<file path="config.mk">
export PLATFORM = asap7
export DESIGN_NAME = pipe_chain
export DESIGN_NICKNAME = d
export VERILOG_FILES = /design/src/rtl/pipe_chain.sv
export SDC_FILE = /design/constraint.sdc
export NUM_CORES = 1
export LEC_CHECK = 0
export ABC_AREA = 1
export BUFFER_PORTS_ARGS = -buffer_cell BUFx2_ASAP7_75t_R
export CAP_MARGIN = 20
export CORE_MARGIN = 1.2
export CORE_UTILIZATION = 52
export CORNER = WC
export DETAILED_ROUTE_END_ITERATION = 12
export PLACE_DENSITY = 0.75
export SYNTH_ARGS = -nofsm -noshare
export SYNTH_HDL_FRONTEND = slang
export SYNTH_SLANG_ARGS = --single-unit
export TNS_END_PERCENT = 50
</file>
<file path="constraint.sdc">
# times in ps, capacitances in fF
create_clock -name clk -period 960 [get_ports clk]
set_input_delay 96 -clock clk [delete_from_list [all_inputs] [get_ports clk]]
set_output_delay 96 -clock clk [all_outputs]
set_load 5 [all_outputs]
</file>
<file path="src/rtl/pipe_chain.sv">
// pipe_chain: elastic valid/ready register chain with bubble squeeze and flush; define PIPE_ZERO_BUBBLE_EN to zero data in empty stages
module pipe_chain #(
  parameter int WIDTH = 32,
  parameter int DEPTH = 3,
  parameter int CW    = $clog2(DEPTH+1)
) (
  input  logic             clk,
  input  logic             reset,
  input  logic             flush,
  input  logic             in_valid,
  output logic             in_ready,
  input  logic [WIDTH-1:0] in_data,
  output logic             out_valid,
  input  logic             out_ready,
  output logic [WIDTH-1:0] out_data,
  output logic [CW-1:0]    count
);
  logic [DEPTH-1:0] v_q, v_d, en;
  logic [WIDTH-1:0] d_q [DEPTH];
  logic [WIDTH-1:0] d_d [DEPTH];
  logic [CW-1:0]    count_q, count_d;
  logic [DEPTH:0]   src_v;
  logic [WIDTH-1:0] src_d [DEPTH+1];
  logic             acc;
  assign src_v     = {v_q, in_valid};
  assign in_ready  = en[0] & !flush;
  assign out_valid = v_q[DEPTH-1];
  assign out_data  = d_q[DEPTH-1];
  assign count     = count_q;
  // each stage's source: the input for stage 0, the preceding stage otherwise
  always_comb begin
    src_d[0] = in_data;
    for (int i = 0; i < DEPTH; i++) src_d[i+1] = d_q[i];
  end
  // advance enables ripple from exit to entry; an empty stage always accepts
  always_comb begin
    en  = '0;
    acc = out_ready;
    for (int i = DEPTH-1; i >= 0; i--) begin
      acc   = !v_q[i] | acc;
      en[i] = acc;
    end
  end
  // next stage contents and occupancy of the resulting valid vector
  always_comb begin
    v_d     = v_q;
    d_d     = d_q;
    count_d = '0;
    for (int i = 0; i < DEPTH; i++) begin
      v_d[i] = flush ? 1'b0 : en[i] ? src_v[i] : v_q[i];
`ifdef PIPE_ZERO_BUBBLE_EN
      d_d[i] = flush ? '0 : en[i] ? (src_v[i] ? src_d[i] : '0) : d_q[i];
`else
      d_d[i] = (!flush && en[i] && src_v[i]) ? src_d[i] : d_q[i];
`endif
      count_d = count_d + CW'(v_d[i]);
    end
  end
  // stage registers with asynchronous clear of valid, data and count
  always_ff @(posedge clk or negedge reset) begin
    if (!reset) begin
      v_q     <= '0;
      count_q <= '0;
      for (int i = 0; i < DEPTH; i++) d_q[i] <= '0;
    end else begin
      v_q     <= v_d;
      count_q <= count_d;
      for (int i = 0; i < DEPTH; i++) d_q[i] <= d_d[i];
    end
  end
endmodule

</file>
# After elaboration in Yosys (flattened, before gate mapping)
# Index checks and enable logic that the tools add are counted.
word_totals:
  word_cells: 27
  inputBits: 37
  out_inout_bits: 36
  register_bits: 101
op_classes:
  addsub: 2
  bitwise_logic: 4
  reduce_logical: 10
  n_mux: 6
op_table:
  columns: ["operator", "count"]
  rows:
  - ["1-bit logical AND", 6]
  - ["1-bit two-way mux", 6]
  - ["1-bit zero test", 4]
  - ["1-bit bitwise OR", 3]
  - ["1-bit by 1-bit adder with 2-bit output", 1]
  - ["2-bit by 1-bit adder with 2-bit output", 1]
  - ["1-bit AND", 1]

# Longest topological paths before layout
logic_depth:
  ltp_word: 8
  depth_mapped: 8

# Worst setup path before layout
# Ideal clock, no wire load.
synth_timing:
  path_kind: "register to output"
  start: "register v_q[2]"
  end: "output in_ready"
  setup_slack_ps: 575.9
  n_path_buf: 2
  t_required_ps: 864.0
  t_arrival_ps: 288.1
  path_stages_with_launch: 6
  cell_sequence: "DFFASRHQNx1 NOR2x2 NAND2x2 OA21x2 BUFx6f BUFx4f"
synth_between:
  elab_chain_len: 5
synth_lines:
  columns: ["element", "line", "rtl"]
  rows:
  - ["start, declared", "18", "logic [DEPTH-1:0] v_q, v_d, en;"]
  - ["start signal, assigned", "66", "v_q <= v_d;"]
  - ["1-bit zero test", "40", "acc = !v_q[i] | acc;"]
  - ["1-bit bitwise OR (3 in a row)", "40", null]
  - ["1-bit AND", "26", "assign in_ready = en[0] & !flush;"]
  - ["end, declared", "11", "output logic in_ready,"]
# Every way passes these cells.

# Worst setup path after layout
layout_timing:
  start: "register v_q[2]"
  end: "register d_q[89] (netlist name)"
layout_between:
  elab_chain_len: 6
layout_lines:
  columns: ["element", "line", "rtl"]
  rows:
  - ["1-bit zero test", "40", null]
  - ["1-bit bitwise OR (3 in a row)", "40", null]
  - ["1-bit logical AND (2 in a row)", "54", "d_d[i] = (!flush && en[i] && src_v[i]) ? src_d[i] : d_q[i];"]
  - ["end, declared", "19", "logic [WIDTH-1:0] d_q [DEPTH];"]
# Every way passes these cells.
# A chain may end at the register's enable or synchronous reset.

==> impl_summary.log <==
[metrics] highest fanout seen on the critical path: 26
[metrics] core area: 126 µm²
[metrics] clock tree from TritonCTS: built
[metrics] portion of the post-synthesis area used by sequential elements: between 50% and 60%
[metrics] Post-CTS Repair Setup Buffers: 0
[metrics] Critical Path Source: v_q[2]
[metrics] startpoint of the tightest hold check path: in_data[5]
[metrics] Post-Route Skew: 7.46 ps
[metrics] clock buffers created by TritonCTS: 9
[metrics] number of primary I/O pins: 73
[metrics] kind of start point of the critical path: flop
[metrics] kind of critical path: reg -> reg
[metrics] post-route clock period utilization: 60.1%
[metrics] vertical extent of the die: 13.9 µm
[metrics] power density relative to cell area: roughly 3100 nW/µm²
[metrics] buffers added on ports: about 70
[metrics] starting density of the core: 54.1%
[metrics] cell row count: roughly 40
[metrics] post-detailed-route DRC marker count: 0
[metrics] die area: 192 µm²
[metrics] wire length of the first global-routing pass: 1780 µm
[metrics] Pins Over Slew Limit: 0
[metrics] type of the tightest min-delay check: in -> reg
[metrics] number of nets in the layout: 645
[metrics] final period demand of the worst path: 577 ps
[metrics] share of synthesized cell area in and, or, nand and nor gates: ~11%
[metrics] Hold Worst Slack: around 19 ps
[metrics] post-synthesis instance area: between 60 and 70 µm²
[metrics] number of maximum-capacitance constraint violations: 0
[metrics] maximum ir drop on the vdd rail: 0.000995 V
[metrics] clock sink count: between 100 and 150
[metrics] clock network latency to the later pin of the worst-skew pair: 96 ps
[metrics] PnR worst setup slack: 383 ps
[metrics] horizontal die dimension: 13.9 µm
[metrics] post-route standard cell area excluding fillers: 77.5 µm²
[metrics] Clock Tree Root: BUFx4
[metrics] CTS Hold Buffers Added: 0
[metrics] placed instance count: 679
[metrics] all-layer global routing usage: 6.99%
[metrics] overall power after layout: ~0.24 mW
[metrics] number of instances resized during post-cts repair: 0
[metrics] number of design-rule violations left by the first detailed-router iteration: 117
[metrics] type of element capturing the critical path: flop
[metrics] placed inst area: 75.7 µm²
[metrics] largest net degree at the start of global routing: 54
[metrics] final standard cell count with taps included and fillers excluded: 695
[metrics] adder and majority gate portion of the synthesized area: 0%
[metrics] average instance area after synthesis: 0.143 µm²
[metrics] clock-pin slew of the registers on the worst-case setup and hold paths: 44 ps
[metrics] vias: 3982
[metrics] synthesized-area fraction occupied by xor and xnor cells: 0%
[metrics] leakage power: a little over 600 nW
[metrics] main combinational cell family by area after synthesis: compound AO/OA/AOI/OAI gates
[metrics] iteration count of the initial detailed-routing pass: 4
[metrics] setup repair after global routing missed its margin: false
[metrics] proportion of layout cells with a drive suffix above 1: between 10% and 20%
[metrics] GRT Residual Overflow: 0
[metrics] transition time of the tightest slew-check pin: between 200 and 300 ps
[metrics] pre-CTS WS: 386 ps
[metrics] flops & latches, synth: between 100 and 150
[metrics] reg-to-reg startpoint: v_q[2]
[metrics] critical path arrival: 638 ps
[metrics] Final setup violation count: 0
[metrics] H-Tree Level Count: 3
[metrics] number of global-route vias before repair: about 3800
[metrics] area fraction in compound gates after synthesis: 18.6%
[metrics] fmax: 1.73 GHz
[metrics] Yosys cell types: 19
[metrics] maximum count of clock buffers along a single path: 2
[metrics] count of antenna diodes in the layout: 0
[metrics] drt wl/cell: 1.49 µm
[metrics] number of vias per cell: about 5.7
[metrics] endpoints failing hold: 0
[metrics] synth-to-layout area growth: 13.5%
[metrics] outcome: finished clean
[metrics] RePlAce Congestion: 0.564
[metrics] Max-Slew Margin vs Limit: 15.7%
[metrics] number of synthesis warnings: 1
[metrics] Detail Route Antenna Nets: 0
[metrics] total negative setup slack: 0 ps
[metrics] sum of net half-perimeters after detailed placement: 757 µm
[metrics] post-route core utilization: between 60 and 70%
[metrics] data required time of the worst path: 1021 ps
[metrics] synthesized instance count: between 400 and 500
[metrics] Routed WL: 1040 µm
[cell usage after synthesis (all sizes together)]
master	instances	area, µm²
OA21	18	1.84
AOI21	3	0.350
NOR2	53	4.69
NAND2	29	2.71
AO21	75	6.56
TIEHI	1	0.0437
NOR3	1	0.160
OAI21	34	3.97
NAND3	1	0.160
INV	105	4.59
BUF	57	4.87
DFFASRHQN	101	38.3
[per-layer routing]
metal  global-route usage (%)  wire (µm)  share of wire, %  vias up
M6                          0          0                 0        0
M1                          -          -                 -     1565
M7                          0          0                 0        -
M5                       2.58         47               4.5        0
M2                       15.1        399                39     2181
M4                       2.55         78               7.5       49
M3                       14.2        510                49      187
[cells by family after synthesis]
| logic type | count (synthesis) |
|---|---|
| buffers and inverters | 162 |
| AO/OA/AOI/OAI | 130 |
| flip-flops | 101 |
| AND/OR/NAND/NOR | 84 |
| other | 1 |
[final timing paths]
check	cells past startpoint	end	slack, ps
setup / recovery	6	d_q[89]	383
hold / removal	3	d_q[69]	19
setup reg to reg	6	d_q[89]	383
hold reg to reg	2	out_data[25]	96
max in group asynchronous	2	d_q[86]	731
min in group asynchronous	1	d_q[95]	22
[placed cells by master (no fill, tap or decap)]
cell type | synthesis | layout
NAND2x2 | 3 | 3
NOR2x2 | 1 | 1
BUFx4 | 0 | 10
NAND3x1 | 1 | 1
NOR2x1 | 52 | 52
TIEHIx1 | 1 | 101
INVx1 | 105 | 105
BUFx8 | 0 | 1
OA21x2 | 18 | 18
INVx3 | 0 | 1
BUFx10 | 0 | 1
NAND2x1 | 26 | 26
NOR3x1 | 1 | 1
AO21x1 | 75 | 75
INVx4 | 0 | 1
BUFx2 | 44 | 74
DFFASRHQNx1 | 101 | 101
AOI21x1 | 3 | 3
OAI21x1 | 34 | 34
BUFx3 | 5 | 2
INVx5 | 0 | 2
[registers in the layout, summed over array words and instances, names as in the netlist]
signal    cells
d_q          64
v_q           3
out_data     32
count         2
[cell type report]
cell class / instances / area, µm²
fillers: 680 / 48.7
flip-flops and latches: 101 / 38.3
multi-input cells: 214 / 20.4
repair buffers: 76 / 5.60
inverters: 105 / 4.59
tie cells: 101 / 4.42
well taps: 82 / 2.39
clock buffers: 12 / 1.37
clock inverters: 4 / 0.365
[critical path, cell delays in order, from the launching register on]
cell	delay, ps
DFFASRHQNx1	122
NOR2x2	44
NAND2x2	34
OA21x2	98
NAND2x2	91
BUFx2	113
OAI21x1	33
[power by group]
part	internal (mW)	switching, mW
Combinational	0.0297	0.0426
Sequential	0.106	0.0105
Clock	0.0221	0.0316
Total	0.158	0.0847
No activity file was read; power rests on OpenSTA's default activity.
